**config.mk**
```make
export PLATFORM = ihp-sg13g2
export DESIGN_NAME = reu_dma_seq_flat
export DESIGN_NICKNAME = d
export VERILOG_FILES = /design/src/rtl/reu_pkg.sv /design/src/rtl/reu_dma_seq_if.sv /design/src/rtl/reu_dma_seq.sv /design/src/flat_wrapper.sv
export SDC_FILE = /design/constraint.sdc
export NUM_CORES = 1
export LEC_CHECK = 0
export ABC_AREA = 1
export BUFFER_PORTS_ARGS = -buffer_cell sg13g2_buf_4
export CAP_MARGIN = 10
export CORE_MARGIN = 20
export CORE_UTILIZATION = 40
export CTS_BUF_LIST = sg13g2_buf_2
export DETAILED_ROUTE_END_ITERATION = 16
export PLACE_DENSITY = 0.7
export SKIP_LAST_GASP = 1
export SLEW_MARGIN = 20
export SYNTH_ARGS = -nofsm -noshare
export SYNTH_HDL_FRONTEND = slang
export SYNTH_SLANG_ARGS = --single-unit
```
**constraint.sdc**
```tcl
create_clock -name PHI2 -period 2.8 [get_ports PHI2]
set_input_delay 0.56 -clock PHI2 [delete_from_list [all_inputs] [get_ports PHI2]]
set_output_delay 0.56 -clock PHI2 [all_outputs]
set_load 0.03 [all_outputs]
```
**src/rtl/reu_pkg.sv**
```systemverilog
// reu_pkg: transfer-type codes and sequencer state encoding shared by the REU DMA sequencer.
package reu_pkg;
    localparam logic [1:0] XFER_STASH  = 2'b00;
    localparam logic [1:0] XFER_FETCH  = 2'b01;
    localparam logic [1:0] XFER_SWAP   = 2'b10;
    localparam logic [1:0] XFER_VERIFY = 2'b11;

    typedef enum logic [3:0] {
        IDLE, SETUP, C64RD, C64WR, RAMRD, RAMWR, CMP, STEP, END
    } SeqState;
endpackage

```
**src/rtl/reu_dma_seq_if.sv**
```systemverilog
// reu_dma_seq_if: register-block, C64-bus and SDRAM signals of the REU DMA sequencer.
// master is the sequencer side, slave is the surrounding system.
interface reu_dma_seq_if;
    logic       Execute;
    logic [1:0] XferType;
    logic       Length1;
    logic       BA;
    logic [7:0] C64DIn;
    logic [7:0] RAMDIn;
    logic       RAMAck;
    logic       DMA;
    logic       C64WE;
    logic [7:0] C64DOut;
    logic       RAMRD;
    logic       RAMWR;
    logic [7:0] RAMDOut;
    logic       IncCA;
    logic       IncREUA;
    logic       DecLen;
    logic       XferEnd;
    logic       SetEndOfBlock;
    logic       SetVerifyErr;
    logic       Busy;

    modport master (
        input  Execute, XferType, Length1, BA, C64DIn, RAMDIn, RAMAck,
        output DMA, C64WE, C64DOut, RAMRD, RAMWR, RAMDOut,
        output IncCA, IncREUA, DecLen, XferEnd, SetEndOfBlock, SetVerifyErr, Busy
    );

    modport slave (
        output Execute, XferType, Length1, BA, C64DIn, RAMDIn, RAMAck,
        input  DMA, C64WE, C64DOut, RAMRD, RAMWR, RAMDOut,
        input  IncCA, IncREUA, DecLen, XferEnd, SetEndOfBlock, SetVerifyErr, Busy
    );
endinterface

```
**src/rtl/reu_dma_seq.sv**
```systemverilog
// reu_dma_seq: REU DMA sequencer moving bytes between the C64 bus and REU RAM, clocked on falling PHI2.
// Define REU_SWAP_EN to build the swap transfer; otherwise a swap request ends immediately.
module reu_dma_seq
    import reu_pkg::*;
#(
    parameter int DMA_SETUP = 1
) (
    input logic PHI2,
    input logic Reset,
    reu_dma_seq_if.master bus
);
    SeqState    state, nextState;
    logic [1:0] xferType;
    logic [2:0] setupCnt;
    logic [7:0] bufA, bufB;
    logic       err, c64Wr, mismatch;

    function automatic SeqState firstAccess(input logic [1:0] t);
`ifdef REU_SWAP_EN
        return t == XFER_FETCH ? RAMRD : C64RD;
`else
        return t == XFER_FETCH ? RAMRD : t == XFER_SWAP ? END : C64RD;
`endif
    endfunction

    always_comb begin
        nextState = state;
        case (state)
            IDLE:    nextState = bus.Execute ? SETUP : IDLE;
            SETUP:   nextState = setupCnt == 3'd1 ? firstAccess(xferType) : SETUP;
            C64RD:   if (bus.BA) nextState = xferType == XFER_STASH ? RAMWR : RAMRD;
            C64WR:   if (bus.BA) nextState = xferType == XFER_FETCH ? STEP : RAMWR;
            RAMRD:   if (bus.RAMAck) nextState = xferType == XFER_VERIFY ? CMP : C64WR;
            RAMWR:   if (bus.RAMAck) nextState = STEP;
            CMP:     nextState = STEP;
            STEP:    nextState = (bus.Length1 || err) ? END : firstAccess(xferType);
            default: nextState = IDLE;
        endcase
    end

    // Compare against the byte arriving now so the mismatch pulse lines up with CMP.
    assign mismatch = nextState == CMP && bufA != bus.RAMDIn;

    always_ff @(negedge PHI2 or posedge Reset) begin
        if (Reset) begin
            state             <= IDLE;
            xferType          <= XFER_STASH;
            setupCnt          <= '0;
            bufA              <= '0;
            bufB              <= '0;
            err               <= 1'b0;
            c64Wr             <= 1'b0;
            bus.DMA           <= 1'b0;
            bus.Busy          <= 1'b0;
            bus.RAMRD         <= 1'b0;
            bus.RAMWR         <= 1'b0;
            bus.IncCA         <= 1'b0;
            bus.IncREUA       <= 1'b0;
            bus.DecLen        <= 1'b0;
            bus.XferEnd       <= 1'b0;
            bus.SetEndOfBlock <= 1'b0;
            bus.SetVerifyErr  <= 1'b0;
        end else begin
            state <= nextState;
            if (state == IDLE && bus.Execute) begin
                xferType <= bus.XferType;
                setupCnt <= 3'(DMA_SETUP);
            end else if (state == SETUP) setupCnt <= setupCnt - 3'd1;
            if (state == C64RD && bus.BA) bufA <= bus.C64DIn;
            if (state == RAMRD && bus.RAMAck) bufB <= bus.RAMDIn;
            err               <= state == END ? 1'b0 : err | mismatch;
            c64Wr             <= nextState == C64WR;
            bus.DMA           <= nextState != IDLE;
            bus.Busy          <= nextState != IDLE;
            bus.RAMRD         <= nextState == RAMRD;
            bus.RAMWR         <= nextState == RAMWR;
            bus.IncCA         <= nextState == STEP;
            bus.IncREUA       <= nextState == STEP;
            bus.DecLen        <= nextState == STEP;
            bus.SetEndOfBlock <= nextState == STEP && bus.Length1;
            bus.SetVerifyErr  <= mismatch;
            bus.XferEnd       <= nextState == END;
        end
    end

    assign bus.C64WE   = c64Wr & bus.BA;
    assign bus.C64DOut = bufB;
    assign bus.RAMDOut = bufA;
endmodule

```
**src/flat_wrapper.sv**
```systemverilog
// flat-port wrapper written by rule: the top's interface ports become plain ports
module reu_dma_seq_flat import reu_pkg::*;
#(
    parameter int DMA_SETUP = 1
)
  (PHI2, Reset, bus_Execute, bus_XferType, bus_Length1, bus_BA, bus_C64DIn, bus_RAMDIn, bus_RAMAck, bus_DMA, bus_C64WE, bus_C64DOut, bus_RAMRD, bus_RAMWR, bus_RAMDOut, bus_IncCA, bus_IncREUA, bus_DecLen, bus_XferEnd, bus_SetEndOfBlock, bus_SetVerifyErr, bus_Busy);
  reu_dma_seq_if bus_i ();
  input logic PHI2;
  input logic Reset;
  input wire logic [$bits(bus_i.Execute)-1:0] bus_Execute;
  input wire logic [$bits(bus_i.XferType)-1:0] bus_XferType;
  input wire logic [$bits(bus_i.Length1)-1:0] bus_Length1;
  input wire logic [$bits(bus_i.BA)-1:0] bus_BA;
  input wire logic [$bits(bus_i.C64DIn)-1:0] bus_C64DIn;
  input wire logic [$bits(bus_i.RAMDIn)-1:0] bus_RAMDIn;
  input wire logic [$bits(bus_i.RAMAck)-1:0] bus_RAMAck;
  output wire logic [$bits(bus_i.DMA)-1:0] bus_DMA;
  output wire logic [$bits(bus_i.C64WE)-1:0] bus_C64WE;
  output wire logic [$bits(bus_i.C64DOut)-1:0] bus_C64DOut;
  output wire logic [$bits(bus_i.RAMRD)-1:0] bus_RAMRD;
  output wire logic [$bits(bus_i.RAMWR)-1:0] bus_RAMWR;
  output wire logic [$bits(bus_i.RAMDOut)-1:0] bus_RAMDOut;
  output wire logic [$bits(bus_i.IncCA)-1:0] bus_IncCA;
  output wire logic [$bits(bus_i.IncREUA)-1:0] bus_IncREUA;
  output wire logic [$bits(bus_i.DecLen)-1:0] bus_DecLen;
  output wire logic [$bits(bus_i.XferEnd)-1:0] bus_XferEnd;
  output wire logic [$bits(bus_i.SetEndOfBlock)-1:0] bus_SetEndOfBlock;
  output wire logic [$bits(bus_i.SetVerifyErr)-1:0] bus_SetVerifyErr;
  output wire logic [$bits(bus_i.Busy)-1:0] bus_Busy;
  assign bus_i.Execute = bus_Execute;
  assign bus_i.XferType = bus_XferType;
  assign bus_i.Length1 = bus_Length1;
  assign bus_i.BA = bus_BA;
  assign bus_i.C64DIn = bus_C64DIn;
  assign bus_i.RAMDIn = bus_RAMDIn;
  assign bus_i.RAMAck = bus_RAMAck;
  assign bus_DMA = bus_i.DMA;
  assign bus_C64WE = bus_i.C64WE;
  assign bus_C64DOut = bus_i.C64DOut;
  assign bus_RAMRD = bus_i.RAMRD;
  assign bus_RAMWR = bus_i.RAMWR;
  assign bus_RAMDOut = bus_i.RAMDOut;
  assign bus_IncCA = bus_i.IncCA;
  assign bus_IncREUA = bus_i.IncREUA;
  assign bus_DecLen = bus_i.DecLen;
  assign bus_XferEnd = bus_i.XferEnd;
  assign bus_SetEndOfBlock = bus_i.SetEndOfBlock;
  assign bus_SetVerifyErr = bus_i.SetVerifyErr;
  assign bus_Busy = bus_i.Busy;
  reu_dma_seq #(.DMA_SETUP(DMA_SETUP)) u_core (.PHI2(PHI2), .Reset(Reset), .bus(bus_i));
endmodule
```
# Yosys cells after proc, flatten, opt, wreduce, memory -nomap -nowiden
# Index checks and enable logic that the tools add are counted.
[classes]
addsub = 1
n_eq_ne = 19
muxes = 16
bitwise_logic = 2
reduce_logical = 10
[op_table]
columns = ["cell", "n"]
rows = [
  ["4-bit by 3-bit equality test with 1-bit output, second input constant", 8],
  ["4-bit two-way mux", 8],
  ["4-bit one-hot mux with 8 select lines", 1],
  ["4-bit by 2-bit equality test with 1-bit output, second input constant", 3],
  ["3-bit two-way mux", 3],
  ["4-bit equality test, second input constant", 2],
  ["8-bit != test", 1],
  ["1-bit logical AND", 5],
  ["2-bit equality test, second input constant", 2],
  ["4-bit by 1-bit equality test with 1-bit output, second input constant", 1],
  ["4-bit logical NOT", 1],
  ["4-bit nonzero test", 1],
  ["3-bit by 1-bit equality test with 1-bit output, second input constant", 1],
  ["1-bit two-way mux", 3],
  ["3-bit by 1-bit subtractor with 3-bit output, second input constant", 1],
  ["2-bit by 1-bit equality test with 1-bit output, second input constant", 1],
  ["2-bit logical NOT", 1],
  ["2-bit two-way mux", 1],
  ["2-bit nonzero test", 1],
  ["1-bit AND", 1],
  ["1-bit logical OR", 1],
  ["1-bit OR", 1],
]
[word_totals]
register_bits = 34
in_bits = 24
out_inout_bits = 27
wordCells = 62

# Depth between registers and ports, before layout
# Gate-level depths: netlist of run 1.
[logic_depth]
depth_word = 9
ltp_mapped = 11
ltp_nobuf = 11

==> results of run 1 <==
[routing by layer]
metal,vias to the layer above,wire [um],track usage [%]
Metal1,722,-,-
Metal2,575,3160,14.4
Metal3,17,2670,8.75
Metal4,0,95,0
Metal5,-,0,0
[power by group]
| part | switching [W] | internal, W |
|---|---|---|
| Combinational | 0.000401 | 0.000357 |
| Clock | 0.000178 | 0.000107 |
| Sequential | 0.000104 | 0.000925 |
| Total | 0.000683 | 0.00139 |
[stage by stage]
stage,cell area [um^2],cells,hold WS (ps),utilization [%],setup slack [ps]
2_1_floorplan,2830,155,273,-,60.3
3_3_place_gp,3600,210,293,54.2,19.4
3_5_place_dp,3600,210,298,54.2,-29.4
4_1_cts,3890,258,307,58.7,170
5_1_grt,3890,258,322,58.7,118
6_report,3890,258,305,58.7,190
[cells in the mapped netlist]
| library cell | count | area share (%) |
|---|---|---|
| nand2_2 | 3 | 1.2 |
| nor3_2 | 1 | 0.58 |
| a21oi_1 | 7 | 2.2 |
| buf_1 | 3 | 0.77 |
| nand4_1 | 2 | 0.77 |
| mux2_2 | 6 | 4.2 |
| mux2_1 | 11 | 7.0 |
| nand3b_1 | 2 | 0.90 |
| nor2_1 | 17 | 4.4 |
| xnor2_1 | 8 | 4.1 |
| and3_1 | 1 | 0.45 |
| nand3_1 | 2 | 0.64 |
| nor2b_1 | 2 | 0.64 |
| nand2_1 | 20 | 5.1 |
| xor2_1 | 1 | 0.51 |
| o21ai_1 | 7 | 2.2 |
| dfrbpq_1 | 33 | 57 |
| nor3_1 | 3 | 0.96 |
| nand2b_1 | 1 | 0.32 |
| inv_4 | 1 | 0.38 |
| a21o_1 | 1 | 0.45 |
| and2_1 | 2 | 0.64 |
| nor2_2 | 2 | 0.77 |
| inv_1 | 19 | 3.7 |
[flip-flops by register name, summed over array words and instances, names as in the netlist]
name / flops
u_core.bus.C64DOut: 8
u_core.bus.DMA: 1
u_core.bus.IncCA: 1
u_core.bus.RAMDOut: 8
u_core.bus.RAMRD: 1
u_core.bus.RAMWR: 1
u_core.bus.SetEndOfBlock: 1
u_core.bus.SetVerifyErr: 1
u_core.bus.XferEnd: 1
u_core.c64Wr: 1
u_core.err: 1
u_core.setupCnt: 3
u_core.state: 3
u_core.xferType: 2
[cell families (layout without fill, tap and decap cells)]
family | count (synthesis) | in the layout | synth area share [%]
simple gates | 58 | 58 | 17.3
mux | 17 | 17 | 11.3
compound gates | 15 | 15 | 4.93
flops | 33 | 33 | 57.1
buf+inv | 23 | 126 | 4.80
xor+xnor | 9 | 9 | 4.61
[worst min-delay path by stage]
stage	startpoint	to	cells after the start
after detailed placement	u_core.setupCnt[2]	u_core.setupCnt[2]	1
final	u_core.err	u_core.err	2
after floorplan	u_core.err	u_core.err	2
after global routing	u_core.err	u_core.err	2
after global placement	u_core.setupCnt[2]	u_core.setupCnt[2]	1
after CTS	u_core.err	u_core.err	2
[final cells by class]
class,count,area (um^2)
repair buffers,58,786
inverters,19,109
clock buffers,9,81.6
fillers,361,2740
multi-input cells,99,1080
clock inverters,40,218
flip-flops and latches,33,1620
==> metrics.txt, run 1 <==
status=finished, final reports clean; routed vias=1314; row count=21; Post-CTS Setup Inserts=0; Crit path depth=1; Critical Path, Cell by Cell=buf_4; Pwr Density=533 nW/um^2; synth warn=1; DRC violations left=0; initial antenna violation count=0; die height=between 100 and 150 um; Synth Cell Area=about 2800 um^2; First DRT Iteration DRCs=between 80 and 90; Gate Count Post-Synth=155; Design Power=~0.0021 W; RSZ-0062 raised after global routing=no; vias in the first global route=1439; Tightest Pin Transition=~320 ps; register area share after synthesis=a little under three fifths; Hold Vio Cnt, Final=0; CP top delay family=flip-flops; # diodes=0; Starting Density=a little over two fifths; R2R cell count=11; Clk Latency, worst-skew pair=280 ps; CP endpoint kind=output port; vias per inst=about 5.1; Crit Reg-Reg Startpoint=u_core.bus.XferEnd; ANT nets after route=0; HP Class=reg -> reg; Reg-to-Reg End=u_core.err; Num CTS Buffers=9; Max stage delay on crit path=230 ps; CTS Hold Buffers Added=0; Area growth syn-to-layout=37.3%; critical path peak fanout=5; io pins=slightly above 50; WP data required=between 2000 and 2500 ps; maxcap violations=0; Root Buffer=buf_2; commonest non-fill, non-tap cell in the layout=inv_1; Layout Nets=roughly 280; drt pass-1 iters=4; Setup crit end=bus_XferEnd; clock sinks=33; first-pass GRT wire length=9400 um; critical path class=reg -> out; final setup fails=0; dpl hpwl=about 4600 um; FF-to-FF setup slack=~1500 ps; largest net degree at the start of global routing=9; clock-pin slew on the worst setup and hold paths=30 ps; Seq cells post-synth=33; Worst Clk Skew=26.0 ps; die area=around 15000 um^2; Buf+Inv Stages, Crit Path=1; syn nets=about 180; gp weighted congestion=around 0.56; share of cells above drive strength 1=about 28%; CP max stage cell=dfrbpq_1; post-DR wirelength/cell=between 20 and 25 um; commonest cells after routing, fill and taps aside=58 x inv_1, 50 x buf_4, 33 x dfrbpq_1, 20 x nand2_1, 17 x nor2_1; startpoint types=flip-flop; count of unique library cells instantiated by Yosys=24; pins over their slew limit=0; CTS tree=built; static leakage=slightly below 200 nW; Well Taps=0; gr usage total=approximately 5.6%; Die W=124 um; GRT overflow=0; CP Launch Point=u_core.bus.XferEnd; Port Buf Inserts=50; cts repair resizes=0; TNS Setup=0 ps; Critical Path AT=between 2000 and 2500 ps; core box area=6630 um^2; IR drop worst, VDD=3530 uV; max-fanout violation count=0; average cell area after synthesis=around 18 um^2; drt total wl=between 5000 and 6000 um; Max-Slew Margin vs Limit=between 80% and 90%; Max Root-Sink Buffers=2; H-tree levels=3
Power figures use the tool's default switching activity.
==> run 2: changes to the inputs <==
==> constraint.sdc (replaced) <==
create_clock -name PHI2 -period 2.8 [get_ports PHI2]
set_input_delay 0.14 -clock PHI2 [delete_from_list [all_inputs] [get_ports PHI2]]
set_output_delay 0.14 -clock PHI2 [all_outputs]
set_load 0.03 [all_outputs]
==> run 2 against run 1 <==
  * Critical path depth increased by 2
  * Global-route usage decreased by 0.16 points
  * Sequential power about the same
  * Clock skew decreased by 13 ps
  * Combinational power decreased by 2%
  * Utilization decreased by 0.36 points
  * Worst hold slack improved by 6.2 ps
  * Via count decreased by 0.30%
  * Non-clock buffer count decreased by 3
  * Flip-flop and latch count unchanged
  * Total power decreased by 0.73%
  * Largest cell class unchanged
  * Largest power group unchanged
==> metrics.txt, run 2 (synthesis results as in run 1) <==
status=finished, final reports clean; Post-Place Cells=approximately 210; Critical Path AT=between 2000 and 2500 ps; vias in the first global route=approximately 1400; CTS tree=built; commonest cells after routing, fill and taps aside=58 x inv_1, 50 x buf_4, 33 x dfrbpq_1, 20 x nand2_1, 17 x nor2_1; first-pass GRT wire length=around 9200 um; Tightest Pin Transition=between 300 and 400 ps; critical path class=reg -> out; GRT overflow=0; gp weighted congestion=0.547; First DRT Iteration DRCs=88; final setup fails=0; Clock power frac=around 14%; vias per inst=about 5.1; drt pass-1 iters=4; Hold Vio Cnt, Final=0; post-DR wirelength/cell=23.1 um; Layout Cells excl Fill=255; Area growth syn-to-layout=36.5%; Worst Clk Skew=~13 ps; P_sw=just under 0.0007 W; cts repair resizes=0; clock sinks=33; Layout Nets=274; max-fanout violation count=0; CP endpoint kind=output port; Well Taps=0; WP data required=about 2700 ps; Port Buf Inserts=50; CTS Hold Buffers Added=0; Clk Latency, worst-skew pair=~270 ps; Max-Slew Margin vs Limit=approximately 87%; Max Root-Sink Buffers=2; routed vias=approximately 1300; uppermost layer routed=Metal4; HP Class=reg -> reg; row count=21; Die W=around 120 um; clock-pin slew on the worst setup and hold paths=around 30 ps; # fillers=~360; Multi-input gate area=~1100 um^2; Num CTS Buffers=9; RSZ-0062 raised after global routing=no; FF/Latch Area=roughly 1600 um^2; Pint=between 0.001 and 0.0015 W; routed length on Metal3=between 2000 and 3000 um; static leakage=197 nW; commonest non-fill, non-tap cell in the layout=inv_1; die height=between 100 and 150 um; drt total wl=between 5000 and 6000 um; initial antenna violation count=0; share of cells above drive strength 1=approximately 28%; fraction of power spent switching nets=around 33%; pins over their slew limit=0; combinational power share=36.2%; final hold slack=~310 ps; maxcap violations=0; Sequential Power Share=about half; critical path peak fanout=1; TNS Setup=0 ps; largest net degree at the start of global routing=9; IR drop worst, VDD=about 2700 uV; gr usage total=5.46%; Pwr Density=about 530 nW/um^2; WL Metal2=between 3000 and 4000 um; DRC violations left=0; H-tree levels=3; ANT nets after route=0; Post-CTS Setup Inserts=0; Metal4 WL=approximately 59 um; die area=about 15000 um^2; Starting Density=between 40 and 50%; startpoint types=flip-flop; io pins=between 50 and 60; # diodes=0; core box area=roughly 6600 um^2; dpl hpwl=4590 um; Root Buffer=buf_2
run 2: critical path, cell delays in order (launching register included):
cell and delay [ps]:
dfrbpq_1 170, nand2_1 60, inv_1 50, buf_4 110
run 2: final cells by class:
class                      instances  area share [%]
timing repair buffer              55            19.7
inverter                          19            2.82
clock buffer                       9            2.11
sequential                        33            41.8
multi-input combinational         99            27.9
clock inverter                    40            5.63
run 2: final timing paths:
path	startpoint	to	slack [ps]	cells past startpoint
worst max-delay path	u_core.c64Wr	bus_C64WE	610	3
min in group asynchronous	Reset	u_core.c64Wr	1520	2
worst max register to register	u_core.state[0]	u_core.err	1570	8
worst min-delay path	u_core.err	u_core.err	310	2
worst min register to register	u_core.err	u_core.err	310	2
max in group asynchronous	Reset	u_core.xferType[0]	970	3
run 2: power groups by stage:
stage               combinational [W]  clock [W]  sequential [W]
floorplan                    0.000347  0.0000517         0.00113
global placement             0.000736  0.0000517         0.00103
detailed placement           0.000748  0.0000517         0.00103
CTS                          0.000756   0.000289         0.00103
global route                 0.000809   0.000328         0.00105
finish                       0.000744   0.000283         0.00103
run 2: layer usage:
metal	vias to the layer above	track usage, %
Metal5	-	0
Metal4	0	0
Metal3	13	8.73
Metal2	583	13.7
Metal1	714	-
run 2: through the flow:
| step | util [%] | power (W) | area (um^2) | setup slack [ps] |
|---|---|---|---|---|
| floorplan | - | 0.00153 | 2830 | 480 |
| detailed placement | 53.9 | 0.00183 | 3570 | 344 |
| CTS | 58.3 | 0.00208 | 3870 | 599 |
| global placement | 53.9 | 0.00182 | 3570 | 405 |
| finish | 58.3 | 0.00206 | 3870 | 614 |
| global route | 58.3 | 0.00218 | 3870 | 531 |
==> run 3: changes to the inputs <==
- ABC_AREA: 1 -> 0
- PLACE_DENSITY: 0.7 -> 0.69
- clock period: 2.8 -> 2.16 ns (I/O delays scaled with it)
==> run 3 against run 2 <==
  * Critical path depth fell by 2
  * Highest routed layer is now Metal5
  * Total power grew 35%
  * Utilization down 2.4 points
  * Synthesized area rose by 4.9%
  * Die area rose by 3.3%
  * First-iteration DRC count is 64% lower
  * Sequential share of layout area decreased by 1.3 points
==> metrics.txt, run 3 <==
status=finished, final reports clean; Critical Path AT=1760 ps; Max Root-Sink Buffers=2; CTS Hold Buffers Added=0; Clk Latency, worst-skew pair=280 ps; Post-CTS Setup Inserts=0; RSZ-0062 raised after global routing=no; Layout Nets=around 260; final core occ=approximately 56%; row count=22; count of unique library cells instantiated by Yosys=34; Pwr Density=~700 nW/um^2; most numerous cell in the Yosys netlist=dfrbpq_1; clock sinks=33; cts repair resizes=0; HP Class=reg -> reg; Num CTS Buffers=9; gr usage total=about 5.6%; GRT overflow=0; CP top delay family=flip-flops; First DRT Iteration DRCs=32; share of cells above drive strength 1=between 20% and 30%; Tightest Pin Transition=243 ps; Gate Count Post-Synth=143; IR drop worst, VDD=4730 uV; Port Buf Inserts=50; register area share after synthesis=54.4%; commonest non-fill, non-tap cell in the layout=buf_4; dpl hpwl=between 4000 and 5000 um; core box area=around 7100 um^2; post-DR wirelength/cell=25.0 um; largest net degree at the start of global routing=9; drt pass-1 iters=4; syn nets=167; Max-Slew Margin vs Limit=90.3%; Worst Clk Skew=~23 ps; Hold Vio Cnt, Final=0; drt total wl=approximately 6000 um; Well Taps=0; Yosys top cell by area=dfrbpq_1; Root Buffer=buf_2; Area growth syn-to-layout=34.4%; WP data required=slightly above 2000 ps; H-tree levels=3; die height=~130 um; CP max stage cell=dfrbpq_1; die area=15900 um^2; max-fanout violation count=0; commonest cells after routing, fill and taps aside=50 x buf_4, 44 x inv_1, 33 x dfrbpq_1, 19 x mux2_1; average cell area after synthesis=20.8 um^2; Buf+Inv Stages, Crit Path=1; Synth Cell Area=2970 um^2; ranking of synthesized cells by area=dfrbpq_1 54%, mux2_1 12%, xnor2_1 4.4%; critical path peak fanout=8; vias in the first global route=roughly 1400; ys flop type=dfrbpq_1; ANT nets after route=0; DRC violations left=0; final setup fails=0; CTS tree=built; Seq cells post-synth=33; critical path class=reg -> out; pins over their slew limit=0; Starting Density=between 40 and 50%; top cells by count, synth=33 x dfrbpq_1, 19 x mux2_1, 10 x and2_1; CP endpoint kind=output port; Max stage delay on crit path=around 250 ps; Critical Path, Cell by Cell=buf_4; routed vias=between 1000 and 1500; io pins=around 50; synth warn=1; vias per inst=about 5.3; maxcap violations=0; first-pass GRT wire length=9300 um; # diodes=0; Yosys top cell area share=a little over half; Die W=around 130 um; # fillers=385; startpoint types=flip-flop; gp weighted congestion=0.500; initial antenna violation count=0; TNS Setup=0 ps; static leakage=226 nW; clock-pin slew on the worst setup and hold paths=roughly 30 ps
## run 3: cell types whose count changed after synthesis, sizes merged, moves of 5 or more
| cell | delta |
|---|---|
| nor2 | -11 |
| nand2 | -21 |
| and2 | +8 |
| a21o | +6 |
| inv | -14 |
| nand2b | +5 |
## run 3: cell type report
cell class | instances | area [um^2] | area share, %
sequential | 33 | 1620 | 40.5
multi-input combinational | 99 | 1240 | 31.0
timing repair buffer | 59 | 809 | 20.3
clock inverter | 40 | 218 | 5.45
clock buffer | 9 | 81.6 | 2.04
inverter | 5 | 29.0 | 0.727
## run 3: logic make-up (layout without fill, tap and decap cells)
family / Yosys count / after routing / synth area share, %
flip-flops: 33 / 33 / 54.4
XOR/XNOR: 11 / 11 / 5.37
buffers and inverters: 11 / 113 / 3.91
AND/OR/NAND/NOR: 50 / 50 / 17.6
AO/OA/AOI/OAI: 19 / 19 / 7.08
multiplexers: 19 / 19 / 11.6
## run 3: path summary, 6_finish.rpt
check / end / cells past startpoint / slack, ps / start
max reg2reg: u_core.bus.RAMRD / 6 / 840 / u_core.state[1]
max: bus_XferEnd / 1 / 290 / u_core.bus.XferEnd
min in group asynchronous: u_core.bus.C64DOut[7] / 2 / 1290 / Reset
min reg2reg: u_core.bus.C64DOut[2] / 1 / 320 / u_core.bus.C64DOut[2]
max in group asynchronous: u_core.bus.C64DOut[0] / 3 / 570 / Reset
min: u_core.bus.C64DOut[2] / 1 / 320 / u_core.bus.C64DOut[2]
## run 3: metal layers
layer,up-vias,wire [um],GRT usage (%)
Metal5,-,12,0
Metal4,3,117,0.180
Metal3,19,2230,6.89
Metal2,561,3760,16.5
Metal1,716,-,-
## run 3: report_power, final
part           internal, W  total [W]  switching [W]
Combinational     0.000529    0.00105       0.000521
Clock             0.000139   0.000373       0.000234
Sequential         0.00120    0.00135       0.000151
Total              0.00187    0.00278       0.000906
## run 3: metrics by stage
stage                     instance area [um^2]  setup slack [ps]  total power [W]  hold slack, ps  std cells
after floorplan                           2970               192          0.00210             326        143
after global placement                    3700               122          0.00245             313        197
after detailed placement                  3700              72.5          0.00248             316        197
after CTS                                 3990               290          0.00279             326        245
after global routing                      3990               207          0.00293             328        245
final                                     3990               294          0.00278             320        245
